**config.mk**
```make
export PLATFORM = ihp-sg13g2
export DESIGN_NAME = dice_roll_ctrl
export DESIGN_NICKNAME = d
export VERILOG_FILES = /design/src/rtl/dice_roll_ctrl.sv
export SDC_FILE = /design/constraint.sdc
export NUM_CORES = 1
export LEC_CHECK = 0
export BUFFER_PORTS_ARGS = -buffer_cell sg13g2_buf_2
export CAP_MARGIN = 15
export CORE_UTILIZATION = 64
export CTS_CLUSTER_DIAMETER = 40
export DETAILED_ROUTE_END_ITERATION = 8
export PLACE_DENSITY = 0.83
export SLEW_MARGIN = 20
export SYNTH_ARGS = -nofsm -noshare
export SYNTH_HDL_FRONTEND = slang
export SYNTH_SLANG_ARGS = --single-unit
```
**constraint.sdc**
```tcl
create_clock -name clk -period 6.9 [get_ports clk]
set_clock_uncertainty 0.15 [all_clocks]
set_input_delay 0.345 -clock clk [delete_from_list [all_inputs] [get_ports clk]]
set_output_delay 0.345 -clock clk [all_outputs]
set_load 0.02 [all_outputs]
```
**src/rtl/dice_roll_ctrl.sv**
```systemverilog
// dice_roll_ctrl
//
// Turns a roll request (die type, dice count) into a dice sum. It draws
// decimal digits from the dice random generator and uses rejection sampling
// so that each face is equally likely. The result is registered, with a
// one-cycle valid pulse.
//
// d4/d6/d8/d10 use one digit per attempt. d12/d20/d100 use two digits per
// attempt (hi then lo), forming v = hi*10 + lo. An attempt is accepted when
// every digit is <= 9 and v is below the die's limit. The attempt that
// reaches MAX_TRIES is accepted anyway, and the roll is flagged as biased.
// Each accepted die advances tap_sel (0..6) to stir the generator.
//
// Parameters:
//   SAMPLE_GAP  idle cycles before every digit sample (0..15)
//   MAX_TRIES   attempts per die before forced acceptance (1..255)
//
// Ports:
//   clk           system clock
//   reset         synchronous, active-high reset
//   roll_req      start a roll (sampled only when idle)
//   die_sel       0:d4 1:d6 2:d8 3:d10 4:d12 5:d20 6:d100 7:d10
//   num_dice      dice per roll, 0 treated as 1
//   rnd_in        random digit from generator (nominally 0..9)
//   tap_sel       tap-select to generator
//   busy          roll in progress
//   result        dice sum of the last completed roll
//   result_valid  one-cycle pulse when result updates
//   biased        last roll contained at least one force-accepted die
module dice_roll_ctrl #(
  parameter int unsigned SAMPLE_GAP = 1,
  parameter int unsigned MAX_TRIES  = 8
) (
  input  logic       clk,
  input  logic       reset,
  input  logic       roll_req,
  input  logic [2:0] die_sel,
  input  logic [2:0] num_dice,
  input  logic [3:0] rnd_in,
  output logic [2:0] tap_sel,
  output logic       busy,
  output logic [9:0] result,
  output logic       result_valid,
  output logic       biased
);

  localparam bit         GapEn   = (SAMPLE_GAP != 0);
  localparam logic [3:0] GapLast = 4'((SAMPLE_GAP == 0) ? 0 : SAMPLE_GAP - 1);
  localparam logic [7:0] TryLast = 8'((MAX_TRIES == 0) ? 0 : MAX_TRIES - 1);

  typedef enum logic [2:0] {
    StIdle,
    StGap,
    StDigHi,
    StDigLo,
    StDone
  } state_e;

  state_e     state_q;
  logic [2:0] die_q;
  logic [2:0] dice_left_q;
  logic [3:0] gap_cnt_q;
  logic [3:0] hi_q;
  logic       hi_bad_q;
  logic       lo_phase_q;    // the pending gap leads into DIG_LO, not DIG_HI
  logic [7:0] try_cnt_q;     // rejected attempts on the current die
  logic [9:0] sum_q;

  // Die decode
  logic       two_digit;
  logic [7:0] modulus;
  logic [7:0] limit;

  always_comb begin
    two_digit = 1'b0;
    modulus   = 8'd10;
    limit     = 8'd10;
    unique case (die_q)
      3'd0: begin
        modulus = 8'd4;
        limit   = 8'd8;
      end
      3'd1: begin
        modulus = 8'd6;
        limit   = 8'd6;
      end
      3'd2: begin
        modulus = 8'd8;
        limit   = 8'd8;
      end
      3'd4: begin
        two_digit = 1'b1;
        modulus   = 8'd12;
        limit     = 8'd96;
      end
      3'd5: begin
        two_digit = 1'b1;
        modulus   = 8'd20;
        limit     = 8'd100;
      end
      3'd6: begin
        two_digit = 1'b1;
        modulus   = 8'd100;
        limit     = 8'd100;
      end
      default: begin
        // d10 (codes 3 and 7)
        two_digit = 1'b0;
        modulus   = 8'd10;
        limit     = 8'd10;
      end
    endcase
  end

  // Attempt evaluation. It is only meaningful in a deciding digit state.
  logic [7:0] value;
  logic [7:0] value_mod;
  logic [7:0] face;
  logic       digit_bad;
  logic       in_range;
  logic       force_acc;
  logic       accept;

  always_comb begin
    if (state_q == StDigLo) begin
      value     = ({4'd0, hi_q} * 8'd10) + {4'd0, rnd_in};
      digit_bad = hi_bad_q | (rnd_in > 4'd9);
    end else begin
      value     = {4'd0, rnd_in};
      digit_bad = (rnd_in > 4'd9);
    end
    in_range  = !digit_bad && (value < limit);
    force_acc = (try_cnt_q >= TryLast);
    accept    = in_range | force_acc;
    value_mod = value % modulus;
    face      = value_mod + 8'd1;
  end

  always_ff @(posedge clk) begin
    if (reset) begin
      state_q      <= StIdle;
      die_q        <= '0;
      dice_left_q  <= '0;
      gap_cnt_q    <= '0;
      hi_q         <= '0;
      hi_bad_q     <= 1'b0;
      lo_phase_q   <= 1'b0;
      try_cnt_q    <= '0;
      sum_q        <= '0;
      tap_sel      <= '0;
      busy         <= 1'b0;
      result       <= '0;
      result_valid <= 1'b0;
      biased       <= 1'b0;
    end else begin
      result_valid <= 1'b0;
      unique case (state_q)
        StIdle: begin
          if (roll_req) begin
            die_q       <= die_sel;
            dice_left_q <= (num_dice == 3'd0) ? 3'd1 : num_dice;
            sum_q       <= '0;
            try_cnt_q   <= '0;
            biased      <= 1'b0;
            busy        <= 1'b1;
            lo_phase_q  <= 1'b0;
            gap_cnt_q   <= '0;
            state_q     <= GapEn ? StGap : StDigHi;
          end
        end

        StGap: begin
          if (gap_cnt_q == GapLast) begin
            gap_cnt_q <= '0;
            state_q   <= lo_phase_q ? StDigLo : StDigHi;
          end else begin
            gap_cnt_q <= gap_cnt_q + 4'd1;
          end
        end

        StDigHi, StDigLo: begin
          gap_cnt_q <= '0;
          if ((state_q == StDigHi) && two_digit) begin
            // First digit of a two-digit attempt. The decision waits for lo.
            hi_q       <= rnd_in;
            hi_bad_q   <= (rnd_in > 4'd9);
            lo_phase_q <= 1'b1;
            state_q    <= GapEn ? StGap : StDigLo;
          end else begin
            lo_phase_q <= 1'b0;
            state_q    <= GapEn ? StGap : StDigHi;
            if (accept) begin
              sum_q     <= sum_q + {2'b00, face};
              tap_sel   <= (tap_sel == 3'd6) ? 3'd0 : tap_sel + 3'd1;
              try_cnt_q <= '0;
              if (!in_range) begin
                biased <= 1'b1;
              end
              if (dice_left_q == 3'd1) begin
                state_q <= StDone;
              end else begin
                dice_left_q <= dice_left_q - 3'd1;
              end
            end else begin
              try_cnt_q <= try_cnt_q + 8'd1;
            end
          end
        end

        StDone: begin
          result       <= sum_q;
          result_valid <= 1'b1;
          busy         <= 1'b0;
          state_q      <= StIdle;
        end

        default: begin
          state_q <= StIdle;
        end
      endcase
    end
  end

endmodule
```
**ihp-sg13g2_excerpts/config.mk**
```make
# Excerpt of ihp-sg13g2/config.mk
# The design's config.mk overrides what is set with ?=.
export DONT_USE_CELLS += \
sg13g2_lgcp_1 \
sg13g2_sighold \
sg13g2_slgcp_1 \
sg13g2_dfrbp_2
export MIN_ROUTING_LAYER    ?= Metal2
export MAX_ROUTING_LAYER    ?= Metal5
```
**ihp-sg13g2_excerpts/tech.lef**
```lef
# Excerpt of ihp-sg13g2/lef/sg13g2_tech.lef
LAYER Metal2
  TYPE ROUTING ;
  DIRECTION VERTICAL ;
  PITCH 0.48 ;
  WIDTH 0.20 ;
END Metal2
LAYER Metal3
  TYPE ROUTING ;
  DIRECTION HORIZONTAL ;
  PITCH 0.42 ;
  WIDTH 0.20 ;
END Metal3
LAYER Metal4
  TYPE ROUTING ;
  DIRECTION VERTICAL ;
  PITCH 0.48 ;
  WIDTH 0.20 ;
END Metal4
LAYER Metal5
  TYPE ROUTING ;
  DIRECTION HORIZONTAL ;
  PITCH 0.42 ;
  WIDTH 0.20 ;
END Metal5
# Excerpt of ihp-sg13g2/lef/sg13g2_stdcell.lef
SITE CoreSite
  CLASS CORE ;
  SIZE 0.48 BY 3.78 ;
END CoreSite
```
**ihp-sg13g2_excerpts/setRC.tcl**
```tcl
# Excerpt of ihp-sg13g2/setRC.tcl
# kohm/um and pF/um, for estimates until the routed wires are extracted.
set_layer_rc -layer Metal2 -resistance 2.53519E-03 -capacitance 1.69121E-04
set_layer_rc -layer Metal3 -resistance 1.54329E-03 -capacitance 1.82832E-04
set_layer_rc -layer Metal4 -resistance 6.31424E-04 -capacitance 1.66454E-04
set_layer_rc -layer Metal5 -resistance 6.84051E-04 -capacitance 8.57431E-05
set_wire_rc -signal -resistance 2.07259E-03 -capacitance 1.73072E-04
set_wire_rc -clock -resistance 2.48603E-03 -capacitance 1.44812E-04
```
**ihp-sg13g2_excerpts/cells.lib**
```liberty
/* Excerpt of the cell library that the flow read, with its values unchanged. Cells: for some kinds
   of gate, the type with the most total area after synthesis. Some cells of the worst setup path
   after synthesis are included. Delay tables are given for some arcs of that path, cut to the rows
   and columns near its slews and loads. The other tables are samples, cut to their first index
   points. Other cells, attributes and tables are omitted. */
/* ihp-sg13g2/lib/sg13g2_stdcell_typ_1p20V_25C.lib */
library (sg13g2_stdcell_typ_1p20V_25C) {
  delay_model : table_lookup;
  capacitive_load_unit (1,pf);
  leakage_power_unit : "1pW";
  time_unit : "1ns";
  voltage_unit : "1V";
  nom_temperature : 25;
  nom_voltage : 1.2;
  operating_conditions (sg13g2_stdcell_typ_1p20V_25C) {
    process : 1;
    temperature : 25;
    voltage : 1.2;
  }
  lu_table_template (TIMING_DELAY_7x7ds1) {
    variable_1 : input_net_transition;
    variable_2 : total_output_net_capacitance;
  }
  power_lut_template (passive_POWER_7x1ds1) {
    variable_1 : input_transition_time;
  }
  cell (sg13g2_a21oi_1) {
    area : 9.072;
    cell_leakage_power : 114.477;
    pin (Y) {
      direction : "output";
      function : "!((A1*A2)+B1)";
    }
    pin (A1) {
      direction : "input";
      capacitance : 0.00301392;
      rise_capacitance : 0.00298592;
      fall_capacitance : 0.00304192;
    }
    pin (A2) {
      direction : "input";
      capacitance : 0.00304949;
      rise_capacitance : 0.00309582;
      fall_capacitance : 0.00300316;
    }
    pin (B1) {
      direction : "input";
      capacitance : 0.00287829;
      rise_capacitance : 0.0029488;
      fall_capacitance : 0.00280779;
    }
  }
  cell (sg13g2_a21oi_2) {
    area : 14.5152;
    pin (Y) {
      direction : "output";
      function : "!((A1*A2)+B1)";
      timing () {
        related_pin : "A1";
        timing_sense : negative_unate;
        timing_type : combinational;
        cell_rise (TIMING_DELAY_7x7ds1) {
          index_1 ("0.0186, 0.0966");
          index_2 ("0.001, 0.0468");
          values ( \
            "0.0426892, 0.17852", \
            "0.0672979, 0.210893" \
          );
        }
      }
    }
    pin (A1) {
      direction : "input";
      capacitance : 0.00581304;
      rise_capacitance : 0.00575811;
      fall_capacitance : 0.00586796;
    }
    pin (A2) {
      direction : "input";
      capacitance : 0.00608028;
      rise_capacitance : 0.00617136;
      fall_capacitance : 0.0059892;
    }
    pin (B1) {
      direction : "input";
      capacitance : 0.00564011;
      rise_capacitance : 0.00578165;
      fall_capacitance : 0.00549856;
    }
  }
  cell (sg13g2_and4_2) {
    area : 16.3296;
    pin (X) {
      direction : "output";
      function : "(A*B*C*D)";
      timing () {
        related_pin : "D";
        timing_sense : positive_unate;
        timing_type : combinational;
        cell_rise (TIMING_DELAY_7x7ds1) {
          index_1 ("0.0186, 0.0966, 0.174");
          index_2 ("0.001, 0.0468");
          values ( \
            "0.16799, 0.266941", \
            "0.1966, 0.295924", \
            "0.218312, 0.318436" \
          );
        }
      }
    }
    pin (A) {
      direction : "input";
      capacitance : 0.00237367;
      rise_capacitance : 0.00236495;
      fall_capacitance : 0.0023824;
    }
    pin (B) {
      direction : "input";
      capacitance : 0.00249258;
      rise_capacitance : 0.00253172;
      fall_capacitance : 0.00245345;
    }
    pin (C) {
      direction : "input";
      capacitance : 0.00249039;
      rise_capacitance : 0.00253879;
      fall_capacitance : 0.00244199;
    }
    pin (D) {
      direction : "input";
      capacitance : 0.0024971;
      rise_capacitance : 0.00255491;
      fall_capacitance : 0.00243929;
    }
  }
  cell (sg13g2_buf_4) {
    area : 14.5152;
    pin (X) {
      direction : "output";
      function : "A";
      timing () {
        related_pin : "A";
        timing_sense : positive_unate;
        timing_type : combinational;
        cell_rise (TIMING_DELAY_7x7ds1) {
          index_1 ("0.0966, 0.174, 0.3294");
          index_2 ("0.001, 0.0936");
          values ( \
            "0.112562, 0.189354", \
            "0.142069, 0.221334", \
            "0.186016, 0.270647" \
          );
        }
      }
    }
    pin (A) {
      direction : "input";
      capacitance : 0.00370215;
      rise_capacitance : 0.0038592;
      fall_capacitance : 0.00354511;
    }
  }
  cell (sg13g2_dfrbpq_1) {
    area : 48.9888;
    cell_leakage_power : 510.516;
    pin (Q) {
      direction : "output";
      function : "IQ";
    }
    pin (CLK) {
      direction : "input";
      capacitance : 0.00276968;
      rise_capacitance : 0.00296935;
      fall_capacitance : 0.00253673;
      internal_power () {
        rise_power (passive_POWER_7x1ds1) {
          index_1 ("0.0186, 0.0966");
          values ( \
            "0.0110468, 0.0106605" \
          );
        }
      }
    }
    pin (D) {
      direction : "input";
      capacitance : 0.00141962;
      rise_capacitance : 0.00140953;
      fall_capacitance : 0.00142972;
    }
    pin (RESET_B) {
      direction : "input";
      capacitance : 0.00508666;
      rise_capacitance : 0.00509659;
      fall_capacitance : 0.00507838;
    }
    ff (IQ,IQN) {
      clear : "RESET_B'";
      clocked_on : "CLK";
      next_state : "D";
    }
  }
  cell (sg13g2_nand2_1) {
    area : 7.2576;
    cell_leakage_power : 81.2456;
    pin (Y) {
      direction : "output";
      function : "!(A*B)";
    }
    pin (A) {
      direction : "input";
      capacitance : 0.00288593;
      rise_capacitance : 0.00292764;
      fall_capacitance : 0.00284422;
    }
    pin (B) {
      direction : "input";
      capacitance : 0.00297812;
      rise_capacitance : 0.00309603;
      fall_capacitance : 0.0028602;
    }
  }
  cell (sg13g2_nor3_2) {
    area : 16.3296;
    pin (Y) {
      direction : "output";
      function : "!(A+B+C)";
      timing () {
        related_pin : "B";
        timing_sense : negative_unate;
        timing_type : combinational;
        cell_fall (TIMING_DELAY_7x7ds1) {
          index_1 ("0.0966, 0.174, 0.3294, 0.6408");
          index_2 ("0.001, 0.0468");
          values ( \
            "0.0530125, 0.125909", \
            "0.0680966, 0.161696", \
            "0.0881933, 0.215769", \
            "0.114491, 0.29494" \
          );
        }
      }
    }
    pin (A) {
      direction : "input";
      capacitance : 0.00575969;
      rise_capacitance : 0.00569391;
      fall_capacitance : 0.00582547;
    }
    pin (B) {
      direction : "input";
      capacitance : 0.0057518;
      rise_capacitance : 0.00575015;
      fall_capacitance : 0.00575344;
    }
    pin (C) {
      direction : "input";
      capacitance : 0.00557185;
      rise_capacitance : 0.00574315;
      fall_capacitance : 0.00540054;
    }
  }
  cell (sg13g2_o21ai_1) {
    area : 9.072;
    cell_leakage_power : 126.64;
    pin (Y) {
      direction : "output";
      function : "!((A1+A2)*B1)";
    }
    pin (A1) {
      direction : "input";
      capacitance : 0.00337155;
      rise_capacitance : 0.00346418;
      fall_capacitance : 0.00327892;
    }
    pin (A2) {
      direction : "input";
      capacitance : 0.0033406;
      rise_capacitance : 0.00352754;
      fall_capacitance : 0.00315366;
    }
    pin (B1) {
      direction : "input";
      capacitance : 0.00320963;
      rise_capacitance : 0.00329962;
      fall_capacitance : 0.00311964;
    }
  }
  cell (sg13g2_or2_1) {
    area : 9.072;
    pin (X) {
      direction : "output";
      function : "(A+B)";
      timing () {
        related_pin : "B";
        timing_sense : positive_unate;
        timing_type : combinational;
        cell_fall (TIMING_DELAY_7x7ds1) {
          index_1 ("0.0186, 0.0966");
          index_2 ("0.001, 0.0234");
          values ( \
            "0.0860163, 0.150795", \
            "0.117977, 0.183621" \
          );
        }
      }
    }
    pin (A) {
      direction : "input";
      capacitance : 0.00246875;
      rise_capacitance : 0.0024593;
      fall_capacitance : 0.00247819;
    }
    pin (B) {
      direction : "input";
      capacitance : 0.00229712;
      rise_capacitance : 0.00234896;
      fall_capacitance : 0.00224527;
    }
  }
}
```
# [The excerpt's cells in the synthesized netlist]
[synth_cells_by_type] cell="dfrbpq_1" n=48 area_um2=2351.5
[synth_cells_by_type] cell="a21oi_1" n=69 area_um2=626.0
[synth_cells_by_type] cell="nand2_1" n=84 area_um2=609.6
[synth_cells_by_type] cell="o21ai_1" n=65 area_um2=589.7
[synth_cells_by_type] cell="buf_4" n=17 area_um2=246.8
[synth_cells_by_type] cell="a21oi_2" n=6 area_um2=87.1
[synth_cells_by_type] cell="or2_1" n=9 area_um2=81.6
[synth_cells_by_type] cell="and4_2" n=4 area_um2=65.3
[synth_cells_by_type] cell="nor3_2" n=1 area_um2=16.3
[synth_cells_by_type] cell="other types (34)" n=508 area_um2=5467.7
[synth_cells_by_type] cell="all cells" n=811 area_um2=10141.6

# [Cell delays on the worst setup path before layout]
# Ideal clock, no wire load.
[synth_launch] path_kind="input to register" port_arrival_ns=0.3450
[synth_arcs] cell="buf_8" arc="A -> X" edges="rise -> rise" input_transition_ns=0.0000 fanout=9 output_load_pF=0.0337 arc_delay_ns=0.0596
[synth_arcs] cell="nand3_1" arc="B -> Y" edges="rise -> fall" input_transition_ns=0.0293 fanout=1 output_load_pF=0.0029 arc_delay_ns=0.0687
[synth_arcs] cell="a221oi_1" arc="B1 -> Y" edges="fall -> rise" input_transition_ns=0.0510 fanout=1 output_load_pF=0.0039 arc_delay_ns=0.1323
[synth_arcs] cell="buf_4" arc="A -> X" edges="rise -> rise" input_transition_ns=0.1191 fanout=10 output_load_pF=0.0277 arc_delay_ns=0.1435
[synth_arcs] cell="nand3b_1" arc="A_N -> Y" edges="rise -> rise" input_transition_ns=0.0482 fanout=1 output_load_pF=0.0026 arc_delay_ns=0.0721
[synth_arcs] cell="and4_2" arc="D -> X" edges="rise -> rise" input_transition_ns=0.0497 fanout=2 output_load_pF=0.0112 arc_delay_ns=0.2016
[synth_arcs] cell="buf_8" arc="A -> X" edges="rise -> rise" input_transition_ns=0.0580 fanout=10 output_load_pF=0.0272 arc_delay_ns=0.0853
[synth_arcs] cell="a221oi_1" arc="A1 -> Y" edges="rise -> fall" input_transition_ns=0.0288 fanout=4 output_load_pF=0.0113 arc_delay_ns=0.1025
[synth_arcs] cell="or4_1" arc="B -> X" edges="fall -> fall" input_transition_ns=0.1113 fanout=1 output_load_pF=0.0084 arc_delay_ns=0.2405
[synth_arcs] cell="buf_8" arc="A -> X" edges="fall -> fall" input_transition_ns=0.0596 fanout=5 output_load_pF=0.0131 arc_delay_ns=0.0869
[synth_arcs] cell="and2_1" arc="A -> X" edges="fall -> fall" input_transition_ns=0.0220 fanout=1 output_load_pF=0.0030 arc_delay_ns=0.0628
[synth_arcs] cell="a221oi_1" arc="A1 -> Y" edges="fall -> rise" input_transition_ns=0.0216 fanout=1 output_load_pF=0.0039 arc_delay_ns=0.1335
[synth_arcs] cell="(+12 left out)"
[synth_arcs] cell="buf_8" arc="A -> X" edges="fall -> fall" input_transition_ns=0.0436 fanout=7 output_load_pF=0.0234 arc_delay_ns=0.0829
[synth_arcs] cell="a221oi_1" arc="A2 -> Y" edges="fall -> rise" input_transition_ns=0.0252 fanout=3 output_load_pF=0.0117 arc_delay_ns=0.2169
[synth_arcs] cell="nor3_2" arc="B -> Y" edges="rise -> fall" input_transition_ns=0.2138 fanout=3 output_load_pF=0.0079 arc_delay_ns=0.0886
[synth_arcs] cell="or2_1" arc="B -> X" edges="fall -> fall" input_transition_ns=0.0589 fanout=1 output_load_pF=0.0084 arc_delay_ns=0.1242
[synth_arcs] cell="buf_8" arc="A -> X" edges="fall -> fall" input_transition_ns=0.0442 fanout=10 output_load_pF=0.0318 arc_delay_ns=0.0861
[synth_arcs] cell="a21oi_2" arc="A1 -> Y" edges="fall -> rise" input_transition_ns=0.0282 fanout=1 output_load_pF=0.0031 arc_delay_ns=0.0521
[synth_arcs] cell="nand4_1" arc="D -> Y" edges="rise -> fall" input_transition_ns=0.0535 fanout=1 output_load_pF=0.0029 arc_delay_ns=0.1100
[synth_arcs] cell="a221oi_1" arc="B1 -> Y" edges="fall -> rise" input_transition_ns=0.0764 fanout=5 output_load_pF=0.0149 arc_delay_ns=0.2409
[synth_arcs] cell="or2_1" arc="B -> X" edges="rise -> rise" input_transition_ns=0.2523 fanout=1 output_load_pF=0.0062 arc_delay_ns=0.1386
[synth_arcs] cell="a21oi_2" arc="A2 -> Y" edges="rise -> fall" input_transition_ns=0.0434 fanout=2 output_load_pF=0.0057 arc_delay_ns=0.0599
[synth_arcs] cell="or4_1" arc="C -> X" edges="fall -> fall" input_transition_ns=0.0423 fanout=2 output_load_pF=0.0063 arc_delay_ns=0.1945
[synth_arcs] cell="o21ai_1" arc="A1 -> Y" edges="fall -> rise" input_transition_ns=0.0526 fanout=1 output_load_pF=0.0014 arc_delay_ns=0.0822
[synth_capture] t_arrival_ns=4.9100 t_required_ns=6.6231 setup_slack_ns=1.7131

==> results by group <==
Clock tree
  – Clock sinks: 48
  – CTS buffer count: 9
  – CTS H-tree depth: 3
  – Worst-skew pair later-pin latency: 0.23 ns
  – CTS tree: built
  – Root buf cell: buf_4
  – Resize count post-CTS: 0
  – # hold bufs at CTS: 0
  – Clock-pin slew on the worst setup and hold paths: 0.05 ns
  – Clock Path Buffers: 2

Final layout
  – Proportion of layout cells with a drive suffix above 1: 7.71%
  – Ant. Diodes: 0
  – Area growth, synth to finish: -0.716%
  – Register area: 0.00235 mm²
  – Area of the multi-input gates: 0.00648 mm²
  – Fillers: 824
  – # nets final: 871

Setup path
  – Slowest cell on crit path: nand3_1
  – Critical Path AT: 6.29 ns
  – CP Max Fanout: 8
  – CP Buf/Inv Count: 3
  – Crit start category: flop
  – Crit path depth: 30
  – Type of the worst setup path: flop to flop
  – Required time of the critical path: 6.86 ns
  – R2r worst-path depth: 30
  – Slowest stage delay, CP: 0.33 ns
  – CP endpoint kind: flop
  – Largest delay share family, worst path: simple AND/OR/NAND/NOR gates

Floorplanning
  – Row count: 32
  – Total die area: 0.0259 mm²
  – # IOs: 29
  – Die height: 161 µm
  – Tap cells: 0
  – Die width: 161 µm
  – Core area: 0.0152 mm²
  – Initial Utilization: 66.9%

STA
  – Fmax: 158 MHz
  – Final worst path period share: 91.8%
  – Slew Viols, Final: 0
  – Worst slew pin tran: 0.531 ns
  – Unrepaired setup endpoints after global routing: false
  – Max-slew headroom at the worst pin: 78.8%
  – Tmin final: 6.34 ns
  – TNS Setup: 0 ns
  – Max-fanout violation count: 0
  – Endpoints failing setup: 0
  – Final Hold Viols: 0

Power and ir drop
  – Pwr Total: 0.924 mW
  – Switch share: 36.3%
  – Worst VDD drop: 0.00175 V
  – P_int: 0.589 mW
  – Reg power frac: 43.3%
  – Combinational power share: 45.0%
  – Leakage: 351 nW
  – PD cells: 91.8 mW/mm²
  – Sw power: 0.335 mW
  – Clk pwr share: 11.7%

Placement
  – RePlAce Congestion: 0.515
  – I/O Buffers: 28
  – Post-DP HPWL: 16.4 mm

Drt
  – DR WL/cell: 23.8 µm
  – DR DRC count: 0
  – Pre-antenna DRT Iters: 5
  – Final wirelength: 20.4 mm
  – Via count: 6,106
  – Via density: 7.13
  – Post-route ant nets: 0
  – Detailed router's first-iteration violation count: 677

Synth
  – Cells after Synth: 811
  – Dominant cell type by area after synthesis: dfrbpq_1
  – Yosys top cell area share: 23.2%
  – Main synth FF type: dfrbpq_1
  – Unique masters post-synth: 43
  – Post-Syn Area: 0.0101 mm²
  – Cells taking the most area after synthesis: dfrbpq_1 23%, a21oi_1 6.2%, nand2_1 6.0%, o21ai_1 5.8%, nor2_1 5.8%
  – Seq/Total Area, Yosys: 23.2%
  – Register bit count reported by yosys: 48
  – Mean Syn Cell Area: 12.5 µm²
  – Yosys warnings: 1

Global route
  – Total global-route track usage: 10.6%
  – Largest net degree at the start of global routing: 9
  – Total gr overflow: 0
  – First-pass GRT wire length: 33.7 mm
  – Initial antenna violation count: 0
  – Number of global-route vias before repair: 5,677

Status
  – Status: complete, no violations

Flow run
  – Max cap viols: 0

Hold path
  – Hold depth: 2
  – Worst min path class: primary input to flop
==> logic make-up after synthesis <==
logic type,share of synthesized area (%)
AND/OR/NAND/NOR,34.2
AO/OA/AOI/OAI,24.1
buffers and inverters,12.8
flip-flops,23.2
XOR/XNOR,4.01
multiplexers,1.61
other,0.0716
==> flip-flops by register name, indices dropped and copies added (netlist names) <==
register and cells:
biased 1, busy 1, dice_left_q 3, die_q 3, gap_cnt_q 4, hi_bad_q 1
hi_q 4, lo_phase_q 1, result 10, result_valid 1, state_q 3, sum_q 10
tap_sel 3, try_cnt_q 3
==> per-stage QoR <==
stage / hold slack (ns) / utilization (%) / area [µm²] / setup slack (ns) / cells
finish: 0.136 / 66.5 / 10100 / 0.564 / 856
global route: 0.114 / 66.5 / 10100 / 0.0840 / 856
CTS: 0.128 / 66.4 / 10100 / 0.594 / 855
detailed placement: 0.140 / 65.5 / 9930 / 0.511 / 846
global placement: 0.133 / 65.5 / 9930 / 0.902 / 846
floorplan: 0.120 / - / 10500 / 1.71 / 858
==> power groups by stage <==
stage | registers, mW | clock network, mW | logic, mW
after floorplan | 0.401 | 0 | 0.362
after global placement | 0.404 | 0 | 0.386
after detailed placement | 0.405 | 0 | 0.401
after CTS | 0.400 | 0.111 | 0.403
after global routing | 0.401 | 0.121 | 0.456
final | 0.400 | 0.108 | 0.416
==> repair_timing <==
item / 4_1_cts / 5_1_grt
endpoints found under the setup margin: 0 / 3
setup buffers: 0 / 1
hold endpoints to repair: 0 / 0
==> synth_stat cells (3+ instances only) <==
library cell and count:
a21o_1 23, a21o_2 4, a21oi_1 69, a21oi_2 6
a221oi_1 36, a22oi_1 25, and2_1 28, and3_1 14
and4_1 4, and4_2 4, buf_1 36, buf_2 7
buf_4 17, buf_8 20, dfrbpq_1 48, inv_1 34
mux2_1 9, nand2_1 84, nand2_2 3, nand2b_1 18
nand3_1 30, nand3b_1 7, nand4_1 18, nor2_1 81
nor2_2 3, nor2b_1 10, nor3_1 30, nor4_1 13
o21ai_1 65, or2_1 9, or3_1 9, or4_1 6
xnor2_1 21, xor2_1 7
==> per-layer routing <==
metal	vias up	routed length (µm)	GRT usage, %
Metal2	2796	10400	28.8
Metal5	-	55	0
Metal4	9	1610	0.350
Metal3	355	8340	15.1
Metal1	2946	-	-
==> final timing paths <==
kind	start	to	slack [ns]
max	hi_q[0]	sum_q[9]	0.56
min reg2reg	biased	biased	0.15
max reg2reg	hi_q[0]	sum_q[9]	0.56
min	reset	gap_cnt_q[3]	0.14
==> layout make-up <==
cell class,instances,area share [%]
inverter,34,1.84
multi-input combinational,645,64.4
sequential,48,23.4
clock buffer,9,1.30
timing repair buffer,72,5.69
tie,48,3.46
==> cells in the final DEF (no fill, tap or decap), drive strengths merged, types with 11 or more instances in the layout <==
cell    Yosys  layout
nand2      87      87
nor2       84      84
buf        81      81
a21oi      75      75
o21ai      65      65
dfrbpq     48      48
tiehi       1      48
a221oi     36      36
inv        34      34
nor3       31      31
nand3      30      30
and2       28      28
a21o       27      27
a22oi      25      25
xnor2      21      21
nand2b     19      19
nand4      18      18
nor4       15      15
and3       14      14
nor2b      11      11
or2        11      11
or3        11      11
No activity file was read; power rests on OpenSTA's default activity.
